### config.mk
export PLATFORM = asap7
export DESIGN_NAME = pool_window_buffer_flat
export DESIGN_NICKNAME = d
export VERILOG_FILES = /design/src/rtl/pool_window_buffer_if.sv /design/src/rtl/pool_window_buffer.sv /design/src/flat_wrapper.sv
export SDC_FILE = /design/constraint.sdc
export NUM_CORES = 1
export LEC_CHECK = 0
export ABC_AREA = 1
export BUFFER_PORTS_ARGS = -buffer_cell BUFx2_ASAP7_75t_R
export CORE_ASPECT_RATIO = 0.75
export CORE_MARGIN = 1
export CORE_UTILIZATION = 36
export CORNER = TC
export DETAILED_ROUTE_END_ITERATION = 6
export PLACE_DENSITY = 0.61
export SKIP_CTS_REPAIR_TIMING = 1
export SYNTH_ARGS = -nofsm -noshare
export SYNTH_HDL_FRONTEND = slang
export SYNTH_SLANG_ARGS = --single-unit
### constraint.sdc
# times in ps, capacitances in fF
create_clock -name clk -period 220 [get_ports clk]
set_input_delay 33 -clock clk [delete_from_list [all_inputs] [get_ports clk]]
set_output_delay 33 -clock clk [all_outputs]
set_load 2 [all_outputs]
### src/rtl/pool_window_buffer_if.sv
// Handshake bundle between the pixel source, the window former and the pooling stage.
// The slave side is the window former; the master side is its surrounding environment.
interface pool_window_buffer_if;
  logic       in_valid;
  logic       in_bit;
  logic       in_ready;
  logic       out_valid;
  logic       out_ready;
  logic [3:0] pool_out;
  logic       frame_done;

  modport master (
    output in_valid, in_bit, out_ready,
    input  in_ready, out_valid, pool_out, frame_done
  );

  modport slave (
    input  in_valid, in_bit, out_ready,
    output in_ready, out_valid, pool_out, frame_done
  );
endinterface

### src/rtl/pool_window_buffer.sv
// Streaming 2x2 stride-2 window former: buffers the even row of each row pair and
// emits one 4-bit window per odd-row odd-column pixel to the binarized max-pool stage.
module pool_window_buffer #(
  parameter int unsigned IMG_W = 8,
  parameter int unsigned IMG_H = 8
) (
  input  logic                 clk,
  input  logic                 rst,
  pool_window_buffer_if.slave  bus
);

  localparam int unsigned CW = (IMG_W > 2) ? $clog2(IMG_W) : 1;
  localparam int unsigned RW = (IMG_H > 2) ? $clog2(IMG_H) : 1;

  typedef enum logic {
    EVEN_ROW = 1'b0,
    ODD_ROW  = 1'b1
  } phase_e;

  phase_e           state_q, state_d;
  logic [CW-1:0]    col_q, col_d;
  logic [RW-1:0]    row_q, row_d;
  logic [IMG_W-1:0] lb_q, lb_d;
  logic             left_q, left_d;
  logic             out_valid_q, out_valid_d;
  logic             frame_done_q, frame_done_d;
  logic [3:0]       pool_q, pool_d;

  logic             in_ready;
  logic             accept;
  logic             col_last;
  logic             row_last;

  // No skid buffer: a new pixel may enter only if the output slot is free or draining.
  assign in_ready = !out_valid_q || bus.out_ready;
  assign accept   = bus.in_valid && in_ready;
  assign col_last = (col_q == CW'(IMG_W - 1));
  assign row_last = (row_q == RW'(IMG_H - 1));

  assign bus.in_ready   = in_ready;
  assign bus.out_valid  = out_valid_q;
  assign bus.pool_out   = pool_q;
  assign bus.frame_done = frame_done_q;

  always_comb begin
    state_d      = state_q;
    col_d        = col_q;
    row_d        = row_q;
    lb_d         = lb_q;
    left_d       = left_q;
    out_valid_d  = out_valid_q && !bus.out_ready;
    pool_d       = pool_q;
    frame_done_d = 1'b0;

    if (accept) begin
      col_d = col_last ? '0 : CW'(col_q + CW'(1));
      if (col_last) begin
        row_d   = row_last ? '0 : RW'(row_q + RW'(1));
        state_d = (state_q == EVEN_ROW) ? ODD_ROW : EVEN_ROW;
      end

      case (state_q)
        EVEN_ROW: lb_d[col_q] = bus.in_bit;
        ODD_ROW: begin
          if (!col_q[0]) begin
            left_d = bus.in_bit;
          end else begin
            // Bottom-right pixel completes the window; it may replace one draining this cycle.
            out_valid_d  = 1'b1;
            pool_d       = {bus.in_bit, left_q, lb_q[col_q], lb_q[CW'(col_q - CW'(1))]};
            frame_done_d = row_last && col_last;
          end
        end
        default: ;
      endcase
    end
  end

  always_ff @(posedge clk) begin
    if (rst) begin
      state_q      <= EVEN_ROW;
      col_q        <= '0;
      row_q        <= '0;
      left_q       <= 1'b0;
      out_valid_q  <= 1'b0;
      frame_done_q <= 1'b0;
      pool_q       <= 4'b0000;
    end else begin
      state_q      <= state_d;
      col_q        <= col_d;
      row_q        <= row_d;
      left_q       <= left_d;
      out_valid_q  <= out_valid_d;
      frame_done_q <= frame_done_d;
      pool_q       <= pool_d;
    end
  end

  // Line buffer needs no reset: each entry is rewritten on the even row before use.
  always_ff @(posedge clk) begin
    lb_q <= lb_d;
  end

endmodule

### src/flat_wrapper.sv
// flat-port wrapper written by rule: the top's interface ports become plain ports
module pool_window_buffer_flat 
#(
  parameter int unsigned IMG_W = 8,
  parameter int unsigned IMG_H = 8
)
  (clk, rst, bus_in_valid, bus_in_bit, bus_out_ready, bus_in_ready, bus_out_valid, bus_pool_out, bus_frame_done);
  pool_window_buffer_if bus_i ();
  input  logic clk;
  input  logic rst;
  input wire logic [$bits(bus_i.in_valid)-1:0] bus_in_valid;
  input wire logic [$bits(bus_i.in_bit)-1:0] bus_in_bit;
  input wire logic [$bits(bus_i.out_ready)-1:0] bus_out_ready;
  output wire logic [$bits(bus_i.in_ready)-1:0] bus_in_ready;
  output wire logic [$bits(bus_i.out_valid)-1:0] bus_out_valid;
  output wire logic [$bits(bus_i.pool_out)-1:0] bus_pool_out;
  output wire logic [$bits(bus_i.frame_done)-1:0] bus_frame_done;
  assign bus_i.in_valid = bus_in_valid;
  assign bus_i.in_bit = bus_in_bit;
  assign bus_i.out_ready = bus_out_ready;
  assign bus_in_ready = bus_i.in_ready;
  assign bus_out_valid = bus_i.out_valid;
  assign bus_pool_out = bus_i.pool_out;
  assign bus_frame_done = bus_i.frame_done;
  pool_window_buffer #(.IMG_W(IMG_W), .IMG_H(IMG_H)) u_core (.clk(clk), .rst(rst), .bus(bus_i));
endmodule
# == Word level (Yosys, flattened, before mapping) ==
# Index checks and enable logic that the tools add are counted.
# word_totals
output_inout_bits,7
ff_bits,22
wordCells,44
# op_classes
mux,13
magnitude_cmp,3
reduce_logical,12
eq_ne,2
bitwise,3
n_addsub,3
# op_table
op,n
bitwise mux 8 bit,1
< comparator 3 x 4 -> 1 bit (second input constant),2
2-to-1 mux 1 bit,7
adder 3 x 1 -> 3 bit (second input constant),2
binary-select mux 1 bit (select 3 bit),2
== test 3 bit (second input constant),2
2-to-1 mux 3 bit,2
AND reduction 3 bit,2
logical AND 1 bit,4
AND reduction 2 bit,2
OR reduction 4 bit,1
demux 1 bit (select 3 bit),1
>= comparator 3 x 1 -> 1 bit (second input constant),1
NOT 1 bit,3
subtractor 3 x 1 -> 3 bit (second input constant),1
logical NOT 1 bit,2
logical OR 1 bit,1

# == Longest topological paths before layout ==
# Gate-level depths: netlist of the first run.
# logic_depth
depth_word,5
ltp_mapped,7
mapped_depth_nobuf,6

# == Least setup slack after synthesis of the first run ==
# OpenSTA, ideal clock, no wires.
# synth_timing
path_kind,register to register
startpoint,reg u_core.col_q[1]
endpoint,reg u_core.lb_q[1]
t_required_ps,199.7
path_slack_ps,11.3
arrival_ps,188.4
period_less_slack_ps,208.7
path_stages_with_launch,6
path_buffers,1
cell_sequence,DFFHQNx1 > BUFx6f > AND2x2 > INVx2 > OR4x2 > NAND2x2
# synth_between
elab_chain_len,5
elab_cells_between_ends,6
classes_between,order compare (2); mux (3); reduce/logical (1)
# synth_rtl
element,line_no,rtl
"start, declared",pool_window_buffer.sv:21,"logic [CW-1:0] col_q, col_d;"
"start signal, assigned",pool_window_buffer.sv:90,col_q <= col_d;
< comparator 3 x 4 -> 1 bit (implied by the code) / >= comparator 3 x 1 -> 1 bit (equally long branches),pool_window_buffer.sv:63,EVEN_ROW: lb_d[col_q] = bus.in_bit;
logical AND 1 bit (implied by the code),pool_window_buffer.sv:63,
2-to-1 mux 1 bit (implied by the code),pool_window_buffer.sv:63,
demux 1 bit (select 3 bit) *,pool_window_buffer.sv:63,
bitwise mux 8 bit *,pool_window_buffer.sv:63,
"end signal, assigned",pool_window_buffer.sv:101,lb_q <= lb_d;
"end, declared",pool_window_buffer.sv:23,"logic [IMG_W-1:0] lb_q, lb_d;"
# Every way passes the cells marked *; elsewhere a longest branch is shown, timed or not.
# A chain may end at the register's enable or synchronous reset.

# == Final worst setup path of the first run ==
# layout_timing
startpoint,"reg u_core.out_valid_q, in the netlist u_core.bus.out_valid"
endpoint,reg u_core.lb_q[1]
# layout_between
elab_chain_len,4
# layout_rtl
element,line_no,rtl
"start, declared",pool_window_buffer.sv:25,"logic out_valid_q, out_valid_d;"
"start signal, assigned",pool_window_buffer.sv:93,out_valid_q <= out_valid_d;
logical NOT 1 bit,pool_window_buffer.sv:35,assign in_ready = !out_valid_q || bus.out_ready;
logical OR 1 bit,pool_window_buffer.sv:35,
logical AND 1 bit,pool_window_buffer.sv:36,assign accept = bus.in_valid && in_ready;
AND reduction 2 bit (no line),--,
# No other way between the ends.

==> out/summary.json, run 1 <==
{
  "status": {"value": "completed"},
  "power-per-cell-area": {"value": 12000, "unit": "mW/mm²"},
  "max-slew-margin-rel": {"value": 76.8, "unit": "%"},
  "multiInputGateArea": {"value": 10.2, "unit": "µm²"},
  "finalCoreUtilization": {"value": 44.7, "unit": "%"},
  "design.die.area": {"value": 84.4, "unit": "µm²"},
  "cp_common_cell": {"value": "NAND2x2_ASAP7_75t_R"},
  "ys_ff_latch": {"value": 22},
  "ir_worst_vdd": {"value": 3930, "unit": "µV"},
  "reg2reg_from": {"value": "u_core.bus.out_valid$_SDFF_PP0_"},
  "post_synth_instance_area": {"value": 18.5, "unit": "µm²"},
  "global_routing_usage_summed_across_all_routing_layers": {"value": 4.85, "unit": "%"},
  "avgSynthCellArea": {"value": 0.123, "unit": "µm²"},
  "grt_pass1_wl": {"value": 521, "unit": "µm"},
  "worst_hold_startpoint": {"value": "bus_out_ready"},
  "timing.critical_path.to_type": {"value": "flop"},
  "stdcell_count": {"value": 219},
  "drc_errors": {"value": 0},
  "worst_setup_path_start_kind": {"value": "flop"},
  "fin_skew": {"value": 5.45, "unit": "ps"},
  "hpwlAfterDp": {"value": 261, "unit": "µm"},
  "max_cap_violations": {"value": 0},
  "finalSetupViolCount": {"value": 0},
  "worstReg2RegEnd": {"value": "u_core.lb_q[1]$_DFFE_PP_"},
  "crit_path_max_fanout": {"value": 8},
  "clk_pin_slew": {"value": 42, "unit": "ps"},
  "final_layout_size_suffix_gt1_share": {"value": 34.9, "unit": "%"},
  "via_per_inst": {"value": 5.72},
  "drt.antenna.violating_nets": {"value": 0},
  "antenna_cells_inserted": {"value": 0},
  "cts_tree": {"value": "done"},
  "pin_count_of_the_biggest_net_entering_global_routing": {"value": 14},
  "area_delta_synth_final": {"value": 17.8, "unit": "%"},
  "slack_of_the_worst_reg_to_reg_path": {"value": 4, "unit": "ps"},
  "ctsHtreeMaxLevel": {"value": 1},
  "hp-class": {"value": "in -> reg"},
  "required": {"value": 258, "unit": "ps"},
  "boundaryPins": {"value": 12},
  "final_report_max_slew_violation_count": {"value": 0},
  "synthDistinctLibCells": {"value": 24},
  "count_of_cells_along_the_worst_register_to_register_path": {"value": 5},
  "post-place-cells": {"value": 210},
  "hold_violations": {"value": 0},
  "post_drt_wl_per_cell": {"value": 1.48, "unit": "µm"},
  "port_buffers": {"value": 11},
  "initial_core_util": {"value": 37.9, "unit": "%"},
  "via_count_of_the_first_global_routing_pass": {"value": 1166},
  "tritoncts_num_sinks": {"value": 22},
  "cts_buffers": {"value": 3},
  "fp-row-count": {"value": 22},
  "synth-seq-area-share": {"value": 34.7, "unit": "%"},
  "worst_hold_endpoint": {"value": "u_core.bus.out_valid$_SDFF_PP0_"},
  "yosysWarnings": {"value": 1},
  "clock-root-buffer": {"value": "BUFx2_ASAP7_75t_R"},
  "nFillCells": {"value": 249},
  "arrival": {"value": 254, "unit": "ps"},
  "fin_nets": {"value": 181},
  "critPathKind": {"value": "reg -> reg"},
  "max_freq": {"value": 4630, "unit": "MHz"},
  "route.vias.total": {"value": 1253},
  "drt_pre_antenna_iters": {"value": 2},
  "detail_route.iter0.violations": {"value": 36},
  "rsz0062_at_grt": {"value": "true"},
  "grt.overflow.total": {"value": 0},
  "p_leak": {"value": 0.0196, "unit": "µW"},
  "dieWidth": {"value": 10.3, "unit": "µm"},
  "postRouteWirelength": {"value": 325, "unit": "µm"},
  "crit_slowest_cell": {"value": "DFFHQNx1_ASAP7_75t_R"},
  "clock_tree.buffer_depth": {"value": 2},
  "synthesis.instances": {"value": 150},
  "post-route-period-util": {"value": 98.2, "unit": "%"},
  "gp_congestion": {"value": 0.513},
  "cp_cell_sequence": {"value": "OA21x2 > NAND2x2 > NOR2x1 > AO21x1 > NAND2x2"},
  "fin_crit": {"value": 216, "unit": "ps"},
  "synth.net_count": {"value": 155},
  "worstSkewPairLatency": {"value": 51, "unit": "ps"},
  "hold-path-cell-count": {"value": 3},
  "largest_stage_delay_on_the_critical_path": {"value": 62, "unit": "ps"},
  "seq_area": {"value": 6.42, "unit": "µm²"},
  "coreArea": {"value": 48.8, "unit": "µm²"},
  "worst_slew_pin_slew": {"value": 74.1, "unit": "ps"},
  "fp.dieH": {"value": 8.21, "unit": "µm"}
}
==> cells by family (layout without fill, tap and decap cells) <==
kind of cell	after synthesis	count (layout)	share of synthesized area, %
AND/OR/NAND/NOR	58	58	32.2
buffers and inverters	32	57	10.8
flip-flops	22	22	34.7
AO/OA/AOI/OAI	38	38	22.3
==> per-stage QoR <==
| stage | power (µW) | hold WS, ps | instance area (µm²) | setup TNS (ps) | setup slack [ps] |
|---|---|---|---|---|---|
| 2_1_floorplan | 203 | 41.2 | 18.5 | 0 | 11.3 |
| 3_3_place_gp | 211 | 54.1 | 20.9 | 0 | 7.84 |
| 3_5_place_dp | 212 | 55.8 | 20.9 | 0 | 5.01 |
| 4_1_cts | 264 | -7.76 | 21.2 | 0 | 0.920 |
| 5_1_grt | 271 | 5.92 | 21.8 | -9.34 | -5.14 |
| 6_report | 263 | 8.80 | 21.8 | 0 | 4.02 |
==> worst max-delay path by stage <==
| stage | startpoint | endpoint | slack, ps | cells after the start |
|---|---|---|---|---|
| after global placement | u_core.col_q[1]$_SDFFE_PP0P_ | u_core.lb_q[1]$_DFFE_PP_ | 8 | 5 |
| after floorplan | u_core.col_q[1]$_SDFFE_PP0P_ | u_core.lb_q[1]$_DFFE_PP_ | 11 | 5 |
| after CTS | u_core.bus.out_valid$_SDFF_PP0_ | u_core.lb_q[1]$_DFFE_PP_ | 0.9 | 5 |
| after global routing | u_core.bus.out_valid$_SDFF_PP0_ | u_core.lb_q[1]$_DFFE_PP_ | -5 | 5 |
| after detailed placement | u_core.col_q[1]$_SDFFE_PP0P_ | u_core.lb_q[1]$_DFFE_PP_ | 5 | 5 |
| final | u_core.bus.out_valid$_SDFF_PP0_ | u_core.lb_q[1]$_DFFE_PP_ | 4 | 5 |
==> layer usage <==
layer / GRT usage, % / vias to the layer above / wire, µm / part of all wire [%]
M4: 1.64 / 12 / 16 / 4.9
M3: 9.22 / 43 / 152 / 47
M2: 11.0 / 670 / 144 / 44
M6: 0 / 0 / 0 / 0
M5: 1.83 / 0 / 12 / 3.7
M7: 0 / - / 0 / 0
M1: - / 528 / - / -
==> sequential cells by signal (all words and copies together) (netlist names) <==
name	cells
u_core.state_q	1
u_core.lb_q	8
u_core.bus.frame_done	1
u_core.row_q	3
u_core.bus.pool_out	4
u_core.col_q	3
u_core.left_q	1
u_core.bus.out_valid	1
==> Yosys cell counts, drive strengths merged <==
| library cell | instances | area share (%) |
|---|---|---|
| BUF | 6 | 4.0 |
| AND4 | 1 | 0.55 |
| AND2 | 2 | 0.95 |
| NOR2 | 21 | 11 |
| OR3 | 2 | 0.95 |
| AOI211 | 2 | 1.9 |
| OR4 | 4 | 2.5 |
| AO21 | 11 | 5.2 |
| NAND3 | 3 | 2.6 |
| OAI21 | 5 | 3.2 |
| DFFHQN | 22 | 35 |
| AOI21 | 13 | 8.2 |
| AND3 | 6 | 2.9 |
| INV | 26 | 6.8 |
| OA21 | 7 | 3.9 |
| NAND2 | 19 | 11 |
==> cell usage in the layout, fill, tap and decap left out, drive strengths merged <==
cell	count
OAI21	5
NOR2	21
AOI211	2
AND4	1
INV	27
AND2	2
OR4	4
NAND2	19
NAND3	3
OR3	2
AO21	11
DFFHQN	22
AND3	6
AOI21	13
OA21	7
BUF	30
==> critical path, delay by kind of cell (launching register included) <==
family	cells	cell delay [ps]
simple gates	3	67
flops	1	62
compound gates	2	72
==> area by class of cell <==
class / count / share of cell area [%]
multi-input combinational: 96 / 46.8
sequential: 22 / 29.4
timing repair buffer: 27 / 10.8
tap: 44 / 5.89
inverter: 26 / 5.75
clock buffer: 3 / 1.00
clock inverter: 1 / 0.334
==> report_power, final <==
part           switching, µW  total, µW  internal [µW]
logic                   35.3       62.1           26.8
registers               10.2        145            135
clock network           39.2       55.3           16.1
total                   84.7        263            178
Power figures use the tool's default switching activity.
==> run 2, diff against run 1 <==
Settings changed: CTS_BUF_LIST set to BUFx8_ASAP7_75t_R.
==> out/summary.json, run 2 (synthesis gave the netlist of run 1 again) <==
{
  "crit_family": {"value": "compound AO/OA/AOI/OAI gates"},
  "boundaryPins": {"value": 12, "change": "unchanged"},
  "clock-root-buffer": {"value": "BUFx8_ASAP7_75t_R"},
  "ir_worst_vdd": {"value": 5980, "unit": "µV", "change": "+52%"},
  "p_leak": {"value": 0.0192, "unit": "µW", "change": "-2.4%"},
  "route.m4.wl": {"value": 16, "unit": "µm", "change": "unchanged"},
  "stdcell_count": {"value": 214, "change": "-2.3%"},
  "design.die.area": {"value": 84.4, "unit": "µm²", "change": "unchanged"},
  "registers.top_by_ff_count": {"value": "u_core.lb_q"},
  "hold_violations": {"value": 0, "change": "unchanged"},
  "status": {"value": "completed"},
  "wirelength_m2": {"value": 144, "unit": "µm", "change": "unchanged"},
  "initial_core_util": {"value": 37.9, "unit": "%", "change": "unchanged"},
  "drc_errors": {"value": 0, "change": "unchanged"},
  "crit_slowest_cell": {"value": "DFFHQNx1_ASAP7_75t_R"},
  "route.vias.total": {"value": 1217, "change": "-2.9%"},
  "drt_pre_antenna_iters": {"value": 2, "change": "unchanged"},
  "clk_pin_slew": {"value": 17, "unit": "ps", "change": "-25 ps"},
  "area_delta_synth_final": {"value": 16.3, "unit": "%"},
  "finalSetupViolCount": {"value": 0, "change": "unchanged"},
  "worstSkewPairLatency": {"value": 46, "unit": "ps", "change": "-5 ps"},
  "crit_path_max_fanout": {"value": 8, "change": "unchanged"},
  "rsz0062_at_grt": {"value": "false"},
  "dieWidth": {"value": 10.3, "unit": "µm", "change": "unchanged"},
  "post_drt_wl_per_cell": {"value": 1.50, "unit": "µm", "change": "+1.1%"},
  "hp-class": {"value": "in -> reg"},
  "finalCoreUtilization": {"value": 44.1, "unit": "%", "change": "-0.57 points"},
  "via_per_inst": {"value": 5.69, "change": "-0.60%"},
  "critPathKind": {"value": "reg -> reg"},
  "path_buf_inv": {"value": 0, "change": "unchanged"},
  "max_cap_violations": {"value": 0, "change": "unchanged"},
  "timing.critical_path.to_type": {"value": "flop"},
  "ctsHtreeMaxLevel": {"value": 1, "change": "unchanged"},
  "final_report_max_slew_violation_count": {"value": 0, "change": "unchanged"},
  "via_count_of_the_first_global_routing_pass": {"value": 1184, "change": "+1.5%"},
  "worst_slew_pin_slew": {"value": 71.6, "unit": "ps", "change": "-2.55 ps"},
  "clock_tree.buffer_depth": {"value": 2, "change": "unchanged"},
  "pin_count_of_the_biggest_net_entering_global_routing": {"value": 14, "change": "unchanged"},
  "antenna_cells_inserted": {"value": 0, "change": "unchanged"},
  "hold_ws": {"value": 5.27, "unit": "ps", "change": "-3.53 ps"},
  "coreArea": {"value": 48.8, "unit": "µm²", "change": "unchanged"},
  "worst-path-stages": {"value": 5, "change": "unchanged"},
  "worst_setup_path_start_kind": {"value": "flop"},
  "finalSetupTns": {"value": 0, "unit": "ps", "change": "unchanged"},
  "grt_pass1_wl": {"value": 527, "unit": "µm", "change": "+1.2%"},
  "drt.antenna.violating_nets": {"value": 0, "change": "unchanged"},
  "global_routing_usage_summed_across_all_routing_layers": {"value": 4.88, "unit": "%", "change": "+0.025 points"},
  "count_of_cells_along_the_worst_register_to_register_path": {"value": 5, "change": "unchanged"},
  "layout.cells.most_common": {"value": "DFFHQNx1_ASAP7_75t_R"},
  "cp_common_cell": {"value": "NAND2x2_ASAP7_75t_R"},
  "post-route-period-util": {"value": 95.9, "unit": "%", "change": "-2.3 points"},
  "max_freq": {"value": 4740, "unit": "MHz", "change": "+2.4%"},
  "port_buffers": {"value": 11, "change": "unchanged"},
  "detail_route.iter0.violations": {"value": 29, "change": "-19%"},
  "arrival": {"value": 246, "unit": "ps", "change": "-8 ps"},
  "max-slew-margin-rel": {"value": 77.6, "unit": "%", "change": "+0.80 points"},
  "post-place-cells": {"value": 210, "change": "unchanged"},
  "power-per-cell-area": {"value": 13800, "unit": "mW/mm²", "change": "+14%"},
  "hpwlAfterDp": {"value": 261, "unit": "µm", "change": "unchanged"},
  "fin_crit": {"value": 211, "unit": "ps", "change": "-5.05 ps"},
  "fp-row-count": {"value": 22, "change": "unchanged"},
  "largest_stage_delay_on_the_critical_path": {"value": 55, "unit": "ps", "change": "-7 ps"},
  "fin_skew": {"value": 2.53, "unit": "ps", "change": "-2.91 ps"},
  "cts_buffers": {"value": 3, "change": "unchanged"},
  "final_layout_size_suffix_gt1_share": {"value": 31.8, "unit": "%", "change": "-3.1 points"},
  "fp.dieH": {"value": 8.21, "unit": "µm", "change": "unchanged"},
  "tritoncts_num_sinks": {"value": 22, "change": "unchanged"},
  "grt.overflow.total": {"value": 0, "change": "unchanged"},
  "layout.cells.most_common_list": {"value": "DFFHQNx1_ASAP7_75t_R, INVx1_ASAP7_75t_R, NOR2x1_ASAP7_75t_R, NAND2x1_ASAP7_75t_R, AOI21x1_ASAP7_75t_R"},
  "m3WireLength": {"value": 150, "unit": "µm", "change": "-1.3%"},
  "required": {"value": 255, "unit": "ps", "change": "-3 ps"},
  "gp_congestion": {"value": 0.513, "change": "unchanged"},
  "cp_cell_sequence": {"value": "OA21x2 > NAND2x2 > NOR2x1 > AO21x1 > NAND2x2"},
  "postRouteWirelength": {"value": 321, "unit": "µm", "change": "-1.2%"},
  "fin_nets": {"value": 176, "change": "-2.8%"},
  "hold-path-cell-count": {"value": 2, "change": "-1"},
  "cts_tree": {"value": "done"},
  "flip_flop_count_of_the_largest_register_all_copies_and_words_added": {"value": 8, "change": "unchanged"}
}
==> run 2: changes by cell type in the layout (fill, tap and decap cells not counted) <==
cell	previous run	this run
NOR2x1_ASAP7_75t_R	17	18
NAND2x1_ASAP7_75t_R	12	13
BUFx6f_ASAP7_75t_R	3	2
NAND2x2_ASAP7_75t_R	7	6
BUFx3_ASAP7_75t_R	11	9
NOR2x2_ASAP7_75t_R	4	3
BUFx8_ASAP7_75t_R	0	3
BUFx2_ASAP7_75t_R	16	11
==> run 2: area by class of cell <==
type	count	area, µm²
tap	44	1.28
sequential	22	6.42
fill	244	27.2
clock inverter	1	0.0729
clock buffer	3	0.525
inverter	26	1.25
timing repair buffer	22	1.88
multi-input combinational	96	10.1
==> run 2: power breakdown <==
| group | switching (µW) | internal [µW] | leakage (µW) |
|---|---|---|---|
| combinational | 34.6 | 26.3 | 0.0135 |
| sequential | 10.2 | 136 | 0.00487 |
| clock | 40.5 | 48.4 | 0.000793 |
| total | 85.3 | 211 | 0.0192 |
==> run 2: worst paths after layout <==
path | startpoint | end | slack [ps]
min reg2reg | u_core.row_q[1]$_SDFFE_PP0P_ | u_core.row_q[1]$_SDFFE_PP0P_ | 56
max | u_core.bus.out_valid$_SDFF_PP0_ | u_core.lb_q[1]$_DFFE_PP_ | 9
max reg2reg | u_core.bus.out_valid$_SDFF_PP0_ | u_core.lb_q[1]$_DFFE_PP_ | 9
min | rst | u_core.col_q[0]$_SDFFE_PP0P_ | 5
==> run 2: layer usage <==
layer  up-vias  part of all wire, %  GRT usage, %
M1         518                    -             -
M5           0                  3.1          1.68
M4          13                  5.0          1.64
M7           -                    0             0
M2         641                   45          11.0
M3          45                   47          9.52
M6           0                    0             0
==> run 2: through the flow <==
step                      total power (µW)  cell area, µm²  setup WS, ps
final                                  296            21.5          9.07
after global routing                   304            21.5          1.93
after CTS                              298            21.5          9.37
after detailed placement               212            20.9          5.01
after global placement                 211            20.9          7.84
after floorplan                        203            18.5          11.3
==> run 3, diff against run 2 <==
Settings changed: CORE_ASPECT_RATIO 0.75 to not set, MAX_ROUTING_LAYER set to M5.
==> out/summary.json, run 3 (synthesis gave the netlist of run 1 again) <==
{
  "status": {"value": "completed"},
  "final_layout_size_suffix_gt1_share": {"value": 31.5, "unit": "%", "change": "-0.22 points"},
  "fin_crit": {"value": 213, "unit": "ps", "change": "+1.97 ps"},
  "layout.cells.most_common_list": {"value": "INVx1_ASAP7_75t_R, DFFHQNx1_ASAP7_75t_R, NOR2x1_ASAP7_75t_R, NAND2x1_ASAP7_75t_R, AOI21x1_ASAP7_75t_R"},
  "cts_tree": {"value": "done"},
  "max_freq": {"value": 4700, "unit": "MHz", "change": "-0.93%"},
  "ctsHtreeMaxLevel": {"value": 1, "change": "unchanged"},
  "coreArea": {"value": 50.0, "unit": "µm²", "change": "+2.6%"},
  "postRouteWirelength": {"value": 303, "unit": "µm", "change": "-5.6%"},
  "worst_slew_pin_slew": {"value": 69.8, "unit": "ps", "change": "-1.74 ps"},
  "power-per-cell-area": {"value": 13700, "unit": "mW/mm²", "change": "-0.41%"},
  "grt_pass1_wl": {"value": 524, "unit": "µm", "change": "-0.57%"},
  "nFillCells": {"value": 245, "change": "+0.41%"},
  "hold_violations": {"value": 0, "change": "unchanged"},
  "clk_pin_slew": {"value": 17, "unit": "ps", "change": "about the same"},
  "area_delta_synth_final": {"value": 16.7, "unit": "%"},
  "pin_count_of_the_biggest_net_entering_global_routing": {"value": 14, "change": "unchanged"},
  "internal-power": {"value": 211, "unit": "µW", "change": "about the same"},
  "hp-class": {"value": "in -> reg"},
  "global_routing_usage_summed_across_all_routing_layers": {"value": 6.10, "unit": "%", "change": "+1.2 points"},
  "pwr-share-comb": {"value": 20.3, "unit": "%", "change": "-0.2 points"},
  "critPathKind": {"value": "reg -> reg"},
  "power_switching": {"value": 85.3, "unit": "µW", "change": "about the same"},
  "flip_flop_count_of_the_largest_register_all_copies_and_words_added": {"value": 8, "change": "unchanged"},
  "m3WireLength": {"value": 155, "unit": "µm", "change": "+3.3%"},
  "post-place-cells": {"value": 216, "change": "+2.9%"},
  "finalCoreUtilization": {"value": 43.2, "unit": "%", "change": "-0.99 points"},
  "worst_setup_path_start_kind": {"value": "flop"},
  "clock_tree.buffer_depth": {"value": 2, "change": "unchanged"},
  "registers.top_by_ff_count": {"value": "u_core.lb_q"},
  "final_report_max_slew_violation_count": {"value": 0, "change": "unchanged"},
  "hpwlAfterDp": {"value": 238, "unit": "µm", "change": "-8.6%"},
  "clock-root-buffer": {"value": "BUFx8_ASAP7_75t_R"},
  "antenna_cells_inserted": {"value": 0, "change": "unchanged"},
  "timing.critical_path.to_type": {"value": "flop"},
  "detail_route.iter0.violations": {"value": 31, "change": "+6.9%"},
  "share_seq_of_total_power": {"value": 49.6, "unit": "%", "change": "+0.2 points"},
  "post_drt_wl_per_cell": {"value": 1.38, "unit": "µm", "change": "-8.2%"},
  "via_per_inst": {"value": 5.53, "change": "-2.8%"},
  "port_buffers": {"value": 11, "change": "unchanged"},
  "design.die.area": {"value": 84.1, "unit": "µm²", "change": "-0.38%"},
  "worstSkewPairLatency": {"value": 46, "unit": "ps", "change": "about the same"},
  "p_leak": {"value": 0.0188, "unit": "µW", "change": "-1.7%"},
  "route.m4.wl": {"value": 13, "unit": "µm", "change": "-19%"},
  "ir_worst_vdd": {"value": 2870, "unit": "µV", "change": "-52%"},
  "p_sw_share": {"value": 28.8, "unit": "%", "change": "about the same"},
  "drt.antenna.violating_nets": {"value": 0, "change": "unchanged"},
  "rsz0062_at_grt": {"value": "false"},
  "stdcell_count": {"value": 220, "change": "+2.8%"},
  "clock_power_share": {"value": 30.1, "unit": "%", "change": "about the same"},
  "finalSetupTns": {"value": 0, "unit": "ps", "change": "unchanged"},
  "boundaryPins": {"value": 12, "change": "unchanged"},
  "drc_errors": {"value": 0, "change": "unchanged"},
  "fin_nets": {"value": 174, "change": "-1.1%"},
  "via_count_of_the_first_global_routing_pass": {"value": 1188, "change": "+0.34%"},
  "drt_pre_antenna_iters": {"value": 2, "change": "unchanged"},
  "cts_buffers": {"value": 3, "change": "unchanged"},
  "tritoncts_num_sinks": {"value": 22, "change": "unchanged"},
  "post-route-period-util": {"value": 96.8, "unit": "%", "change": "+0.90 points"},
  "grt.overflow.total": {"value": 0, "change": "unchanged"},
  "route.vias.total": {"value": 1216, "change": "-0.082%"},
  "required": {"value": 254, "unit": "ps", "change": "about the same"},
  "crit_path_max_fanout": {"value": 5, "change": "-3"},
  "wirelength_m2": {"value": 125, "unit": "µm", "change": "-13%"},
  "fp.dieH": {"value": 9.17, "unit": "µm", "change": "+12%"},
  "arrival": {"value": 247, "unit": "ps", "change": "+2 ps"},
  "initial_core_util": {"value": 37.0, "unit": "%", "change": "-0.97 points"},
  "fp-row-count": {"value": 26, "change": "+18%"},
  "fin_skew": {"value": 1.97, "unit": "ps", "change": "-0.565 ps"},
  "dieWidth": {"value": 9.17, "unit": "µm", "change": "-11%"},
  "gp_congestion": {"value": 0.508, "change": "-0.94%"},
  "max-slew-margin-rel": {"value": 78.2, "unit": "%", "change": "+0.54 points"},
  "max_cap_violations": {"value": 0, "change": "unchanged"},
  "finalSetupViolCount": {"value": 0, "change": "unchanged"}
}
[run 3: cell count changes in the layout (fill, tap and decap cells not counted)]
cell	delta
BUFx3_ASAP7_75t_R	-2
DFFHQNx1_ASAP7_75t_R	-1
DFFHQNx2_ASAP7_75t_R	+1
[run 3: area by class of cell]
| class | count | area [µm²] | area share, % |
|---|---|---|---|
| clock buffer | 3 | 0.525 | 2.43 |
| clock inverter | 1 | 0.0729 | 0.338 |
| inverter | 26 | 1.25 | 5.81 |
| multi-input combinational | 96 | 10.1 | 46.7 |
| sequential | 22 | 6.43 | 29.8 |
| tap | 52 | 1.52 | 7.02 |
| timing repair buffer | 20 | 1.71 | 7.90 |
[run 3: stage by stage]
step	instance area, µm²	total power, µW	hold slack, ps	setup slack (ps)
floorplan	18.5	203	41.2	11.3
global placement	20.9	210	53.6	3.53
detailed placement	20.9	211	55.0	0.266
CTS	21.5	297	6.67	4.12
global route	21.6	304	7.71	0.657
finish	21.6	296	6.35	7.09
[run 3: layer usage]
| layer | vias up | part of all wire [%] | track usage [%] |
|---|---|---|---|
| M7 | - | 0 | - |
| M6 | 0 | 0 | - |
| M5 | 0 | 3.0 | 1.65 |
| M4 | 11 | 4.3 | 1.15 |
| M3 | 38 | 51 | 9.42 |
| M2 | 653 | 41 | 10.5 |
| M1 | 514 | - | - |
[run 3: worst paths after layout]
kind	startpoint	endpoint	slack (ps)	depth (start not counted)
worst min-delay path	rst	u_core.bus.pool_out[0]$_SDFFE_PP0P_	6	2
worst max-delay path	u_core.col_q[1]$_SDFFE_PP0P_	u_core.lb_q[5]$_DFFE_PP_	7	6
worst min register to register	u_core.row_q[1]$_SDFFE_PP0P_	u_core.row_q[1]$_SDFFE_PP0P_	56	1
worst max register to register	u_core.col_q[1]$_SDFFE_PP0P_	u_core.lb_q[5]$_DFFE_PP_	7	6
[run 3: worst max-delay path: stages (launching register included)]
cell	delay [ps]
DFFHQNx2_ASAP7_75t_R	77
INVx1_ASAP7_75t_R	26
NOR2x1_ASAP7_75t_R	20
INVx1_ASAP7_75t_R	19
NOR2x1_ASAP7_75t_R	17
AO21x1_ASAP7_75t_R	29
NAND2x2_ASAP7_75t_R	13
[run 3: power by group through the flow]
stage          Clock (µW)  Sequential, µW  Combinational [µW]
2_1_floorplan           0             148                54.9
4_1_cts              90.0             147                60.0
6_report             89.1             147                60.2
5_1_grt              92.8             147                63.3
3_5_place_dp            0             151                59.8
3_3_place_gp            0             151                59.3
